### src/rtl/wb_grf.sv
// Writeback-stage result mux plus 32x32 general register file.
// The final writeback value is combinational, so it can be committed on the
// next rising edge and forwarded to the read ports in the same cycle.
module wb_grf #(
  parameter logic [31:0] GP_INIT = 32'h0000_1800,
  parameter logic [31:0] SP_INIT = 32'h0000_2ffc
) (
  input  logic        clk,
  input  logic        reset,
  input  logic [31:0] ALU_W,
  input  logic [31:0] DM_W,
  input  logic [31:0] EXT_W,
  input  logic [31:0] PC8_W,
  input  logic [4:0]  WBA_W,
  input  logic        we_W,
  input  logic [1:0]  wbsel_W,
  input  logic [2:0]  ldtype_W,
  input  logic [4:0]  ra1,
  input  logic [4:0]  ra2,
  output logic [31:0] rd1,
  output logic [31:0] rd2,
  output logic [31:0] wd_W,
  output logic [31:0] wcount
);

  localparam logic [2:0] LD_LB  = 3'd1;
  localparam logic [2:0] LD_LBU = 3'd2;
  localparam logic [2:0] LD_LH  = 3'd3;
  localparam logic [2:0] LD_LHU = 3'd4;

  logic [31:0] r_rf [0:31];
  logic [31:0] r_wcount;
  logic [31:0] w_ld;
  logic [31:0] w_wd;
  logic        w_commit;

  // Extract and extend the addressed byte/half of the aligned memory word.
  // Unknown formats fall back to a full-word load.
  function automatic logic [31:0] load_extend(input logic [31:0] dm,
                                              input logic [1:0]  off,
                                              input logic [2:0]  ldtype);
    logic [7:0]  b;
    logic [15:0] h;
    logic [31:0] res;
    case (off)
      2'd0:    b = dm[7:0];
      2'd1:    b = dm[15:8];
      2'd2:    b = dm[23:16];
      default: b = dm[31:24];
    endcase
    h = off[1] ? dm[31:16] : dm[15:0];
    case (ldtype)
      LD_LB:   res = {{24{b[7]}}, b};
      LD_LBU:  res = {24'd0, b};
      LD_LH:   res = {{16{h[15]}}, h};
      LD_LHU:  res = {16'd0, h};
      default: res = dm;
    endcase
    return res;
  endfunction

  // Read port with $0 hardwired and same-cycle bypass of the pending write.
  function automatic logic [31:0] read_port(input logic [4:0]  ra,
                                            input logic [31:0] stored,
                                            input logic [31:0] wd,
                                            input logic        we,
                                            input logic [4:0]  wa);
    logic [31:0] res;
    if (ra == 5'd0)
      res = 32'd0;
    else if (we && (wa == ra))
      res = wd;
    else
      res = stored;
    return res;
  endfunction

  // Select the writeback result; load path formats the memory word first.
  always_comb begin
    w_ld = load_extend(DM_W, ALU_W[1:0], ldtype_W);
    w_wd = ALU_W;
    case (wbsel_W)
      2'd0:    w_wd = ALU_W;
      2'd1:    w_wd = w_ld;
      2'd2:    w_wd = EXT_W;
      default: w_wd = PC8_W;
    endcase
  end

  assign w_commit = we_W && (WBA_W != 5'd0);

  // Register file and commit counter; reset loads the gp/sp initial values.
  always_ff @(posedge clk or negedge reset) begin
    if (!reset) begin
      for (int i = 0; i < 32; i++) begin
        if (i == 28)
          r_rf[i] <= GP_INIT;
        else if (i == 29)
          r_rf[i] <= SP_INIT;
        else
          r_rf[i] <= 32'd0;
      end
      r_wcount <= 32'd0;
    end else if (w_commit) begin
      r_rf[WBA_W] <= w_wd;
      r_wcount    <= r_wcount + 32'd1;
    end
  end

  // Combinational read ports.
  always_comb begin
    rd1 = read_port(ra1, r_rf[ra1], w_wd, we_W, WBA_W);
    rd2 = read_port(ra2, r_rf[ra2], w_wd, we_W, WBA_W);
  end

  assign wd_W   = w_wd;
  assign wcount = r_wcount;

endmodule

### config.mk
export PLATFORM = ihp-sg13g2
export DESIGN_NAME = wb_grf
export DESIGN_NICKNAME = d
export VERILOG_FILES = /design/src/rtl/wb_grf.sv
export SDC_FILE = /design/constraint.sdc
export NUM_CORES = 2
export LEC_CHECK = 0
export BUFFER_PORTS_ARGS = -buffer_cell sg13g2_buf_4
export CORE_ASPECT_RATIO = 1.75
export CORE_MARGIN = 24
export CORE_UTILIZATION = 50
export CTS_BUF_LIST = sg13g2_buf_16
export CTS_CLUSTER_DIAMETER = 80
export DETAILED_ROUTE_END_ITERATION = 12
export GPL_TIMING_DRIVEN = 0
export PLACE_DENSITY = 0.68
export SKIP_CTS_REPAIR_TIMING = 1
export SLEW_MARGIN = 5
export SYNTH_ARGS = -nofsm -noshare
export SYNTH_HDL_FRONTEND = slang
export SYNTH_SLANG_ARGS = --single-unit
### constraint.sdc
create_clock -name clk -period 2.27 [get_ports clk]
set_input_delay 0.454 -clock clk [delete_from_list [all_inputs] [get_ports clk]]
set_output_delay 0.454 -clock clk [all_outputs]
set_load 0.05 [all_outputs]
# == Word-level counts from Yosys, hierarchy flattened ==
# Cells that the tools add are included.
# W data, S select, Z words.
# op_classes
order_cmp,4
n_eq_ne,10
bitwise,3
muxes,17
add_sub_neg,1
n_reduce_logical,9
# op_table
cell,count
$bwmux W1024,1
$bmux W32 S5,2
$mux W32,9
$demux W32 S5,1
$pmux W32 S4,1
$pmux W32 S3,1
$add A32 B1 Y32 const B,1
$pmux W8 S3,1
$ge A6 B6 Y1 const B,3
$not A5 Y6,3
$mux W16,1
$eq A5 B5 Y1,2
$logic_not A5 Y1,2
$eq A3 B2 Y1 const B,2
$lt A6 B1 Y1 const B,1
$reduce_bool A5 Y1,1
$eq A2 B1 Y1 const B,2
$eq A2 B2 Y1 const B,2
$logic_and A1 B1 Y1,4
$logic_not A2 Y1,2
$eq A3 B1 Y1 const B,1
$eq A3 B3 Y1 const B,1
# word_totals
input_bits,151
reg_bits,1056
output_inout_bits,128

# == Longest topological paths before layout ==
# depth
depth_word,6
mapped_depth,11
mapped_depth_nobuf,7

# == Worst setup path before layout ==
# No wires, ideal clock.
# synth_timing
path_type,input to output
from,input port ALU_W[1]
to,output port rd1[19]
arrival_ns,1.849
path_stages,11
path_slack_ns,-0.033
path_buffers,5
path_cell_list,buf_16 mux4_1 mux2_2 a21o_2 buf_8 buf_16 a21oi_2 or2_2 buf_16 buf_16 o21ai_1
# synth_via
elab_chain_cells,6
elab_cells_between_ends,9
classes_between,eq/ne: 2; mux: 6; reduce/logical: 1
# synth_rtl
item,line_no,text
start: declaration,10,"input logic [31:0] ALU_W,"
$eq A2 B2 Y1 (tied with other cells),45,case (off)
$pmux W8 S3,45,
$pmux W32 S4 *,52,case (ldtype)
$pmux W32 S3 *,82,case (wbsel_W)
$mux W32 *,71,else if (we && (wa == ra))
$mux W32 *,69,if (ra == 5'd0)
end: declaration,20,"output logic [31:0] rd1,"
# Mark *: on every way between the ends. The rest lies on a longest branch, timed or not.

# == Final worst setup path ==
# layout_timing
from,input port ra1[0]
to,output port rd1[4]
# layout_via
elab_chain_cells,6
elab_cells_between_ends,9
classes_between,eq/ne: 1; mux: 5; bitwise: 1; reduce/logical: 2
# layout_rtl
item,line_no,text
start: declaration,18,"input logic [4:0] ra1,"
$not A5 Y6 (not written as such),112,"rd1 = read_port(ra1, r_rf[ra1], w_wd, we_W, WBA_W);"
$bmux W32 S5,112,
$mux W32 (not written as such) (2 in series),112,
$mux W32,71,
$mux W32 *,69,
# Mark *: on every way between the ends. The rest lies on a longest branch, timed or not. The select of a mux whose other input is x is not followed.

==> results.md <==
- Post-layout nets: 7233
- Tap cells: 0
- Port-buffer cells: 262
- Synth Flop Type: dfrbpq_1
- Vias/cell: 8.71
- Reg power frac: 51.5%
- Seq/Total Area, Yosys: 46.5%
- Count of pins over their slew limit: 0
- # clock sinks: 1024
- RSZ-0062 raised after global routing: yes
- Starting Density: 50.5%
- Crit path required time: 1.82 ns
- Fin crit share: 129%
- GRT overflow: 0
- Final setup fails: 80
- Initial DRT Pass Iterations: 8
- Setup CP Type: in2out
- LEAKAGE: 6120 nW
- Hold endpoint: wcount[26]
- Initial drt markers: 9561
- Filler cell count: 9400
- Fraction of layout cells with a size suffix above 1: 19.4%
- Yosys Warn Count: 1
- Max_cap viols: 0
- Max-fanout violation count: 1
- Routed Antenna Nets: 0
- CP Data Arrival Time: 2.48 ns
- #FFs+latches synth: 1024
- CP peak stage delay: 0.69 ns
- Post-synthesis cell type count: 44
- Slew HR: 71.1%
- Pin count of the biggest net entering global routing: 17
- Crit. End Element: output port
- Hold path depth: 1
- Die extent in x: 399 um
- CP cell instances: buf_8 -> buf_16 -> buf_1 -> nor2_1 -> and2_2 -> a21oi_2 -> nand4_1 -> a221oi_1 -> a21o_1 -> buf_8
- Site Rows: 161
- Reg-to-reg startpoint: wcount[3]
- Clock share of power: 28.2%
- Htree depth: 5
- Hold Startpoint: wcount[26]
- Tot GR Track Use: 21.9%
- Num CTS Buffers: 177
- Synth area leaders: dfrbpq_1 46%, mux4_1 15%, o21ai_1 10%, nand2_1 7.5%, buf_16 3.2%
- Crit path max-delay cell type: a221oi_1
- HPWL reported at the end of detailed placement: 384000 um
- Clock transition at the registers of the reported paths: 0.02 ns
- Failing checks: max-fanout violations, negative setup slack
- Tmin final: 2.94 ns
- Area delta synth->final: 29.3%
- Mapped Cells: 5544
- Vias post-DR: 61700
- R2R cell count: 10
- Power Dens Cells: 443 nW/um^2
- Most instantiated cells after synthesis: 1218 x o21ai_1, 1111 x nand2_1, 1024 x dfrbpq_1, 416 x mux4_1, 213 x buf_1
- Final hold viol count: 0
- Crit-path most repeated cell: buf_8
- Int Power: 46.9 mW
- Later-pin clock latency in the skew report: 0.43 ns
- Mapped cell area: 108000 um^2
- Worst path buffer plus inverter count: 4
- CP max FO: 7
- Flop-to-flop setup slack: 0.62 ns
- CP delay by family, top: compound AO/OA/AOI/OAI gates
- Core Area: 214000 um^2
- Sw frac: 24.1%
- CTS tree: built
- Total Routed Length: 477000 um
- Most common cell in the netlist: o21ai_1
- Final Non-Filler Cells: 7080
- Synth area leader: dfrbpq_1
- Footprint of the multi-input gates: 47800 um^2
- First-pass GRT wire length: 592000 um
- Total chip power: 61.8 mW
- Die ar.: 265000 um^2
- Storage cell area: 50200 um^2
- Worst hold slack: 0.291 ns
- Initial antenna violation count: 4
- Share of the synthesized area in the top cell type: 46.5%
- Die Ht: 663 um
- Clk buf depth: 4
- Worst vdd ir: 14.3 mV
- # diodes: 0
- CP Launch Type: input pin
- Sw power: 14.9 mW
- Vias in the first global route: 52700
- Avg Cell Area, Syn: 19.5 um^2
- DRC viols: 0
- Placed cells: 6514
- Worst Slack Setup Final: -0.668 ns
- Num ports: 279
- Status: complete, but fails checks
- Clk_skew: 0.0115 ns
- Worst min path class: reg2reg
- GP Congestion: 0.675
- Drt wl/cell: 67.4 um
- Comb pwr share: 20.3%
- FF-to-FF End: wcount[23]
- Clock root cell: buf_16
- Post-synth net total: 5695
- Worst-Margin Slew: 0.724 ns
- Highest Clock Rate: 340 MHz
[kinds of logic (layout without fill, tap and decap cells)]
| family | count (synthesis) | count (layout) | synth area share, % |
|---|---|---|---|
| buffers and inverters | 706 | 2242 | 9.74 |
| AOI/OAI and AO/OA | 1439 | 1439 | 12.8 |
| muxes | 591 | 591 | 17.6 |
| DFF | 1024 | 1024 | 46.5 |
| and+or+nand+nor | 1740 | 1740 | 12.8 |
| xor gates and xnor gates | 44 | 44 | 0.592 |
[through the flow]
step | utilization, % | instance area, um^2 | setup TNS, ns | worst slack, ns
after CTS | 58.5 | 125000 | -158.28 | -3.20
after global routing | 65.3 | 140000 | -32.54 | -0.688
final | 65.3 | 140000 | -26.35 | -0.668
after detailed placement | 54.7 | 117000 | -223.17 | -3.21
after global placement | 52.3 | 112000 | -4775.90 | -5.76
after floorplan | - | 108000 | -0.312 | -0.0239
[power by group through the flow]
stage / clock network [mW] / registers, mW / logic [mW]
CTS: 17.1 / 31.6 / 10.6
detailed placement: 0 / 31.8 / 10.5
global route: 17.8 / 32.0 / 12.9
finish: 17.4 / 31.8 / 12.5
global placement: 0 / 32.2 / 9.68
floorplan: 0 / 31.0 / 6.62
[metal layers]
layer | up-vias | wire [um] | global-route usage, %
Metal2 | 29700 | 176000 | 46.5
Metal1 | 24200 | - | -
Metal5 | - | 7570 | 0.465
Metal4 | 925 | 125000 | 15.4
Metal3 | 6878 | 169000 | 28.3
[final cells by class]
| cell class | count | share of cell area [%] |
|---|---|---|
| sequential | 1024 | 36.0 |
| multi-input combinational | 3814 | 34.2 |
| timing repair buffer | 1374 | 14.2 |
| buffer | 624 | 9.46 |
| clock buffer | 177 | 5.75 |
| inverter | 67 | 0.386 |
[cells in the final DEF, fill, tap and decap left out, drive strengths merged, types with 7 or more instances in the layout]
cell type,n
nand2b,98
or3,7
and2,16
a22oi,60
or2,50
mux4,416
xnor2,26
nor3,25
nand3,61
a21oi,44
xor2,18
o21ai,1218
nor4,27
nand4,52
mux2,175
a21o,31
a221oi,86
nor2b,63
buf,2175
dfrbpq,1024
and3,12
nand2,1112
inv,67
nor2,205
[worst max-delay path by stage]
stage / depth (start not counted) / startpoint / slack, ns / end
after floorplan: 11 / ALU_W[1] / -0.02 / rd1[31]
after global placement: 1 / reset / -5.76 / r_rf[838]
after detailed placement: 14 / ra2[1] / -3.21 / rd2[30]
after CTS: 14 / ra2[1] / -3.20 / rd2[30]
after global routing: 12 / ra1[0] / -0.69 / rd1[4]
final: 10 / ra1[0] / -0.67 / rd1[4]
[state kept, by name, summed over array words and instances (netlist names)]
signal and cells:
r_rf 992, wcount 32
No activity file was read; power rests on OpenSTA's default activity.
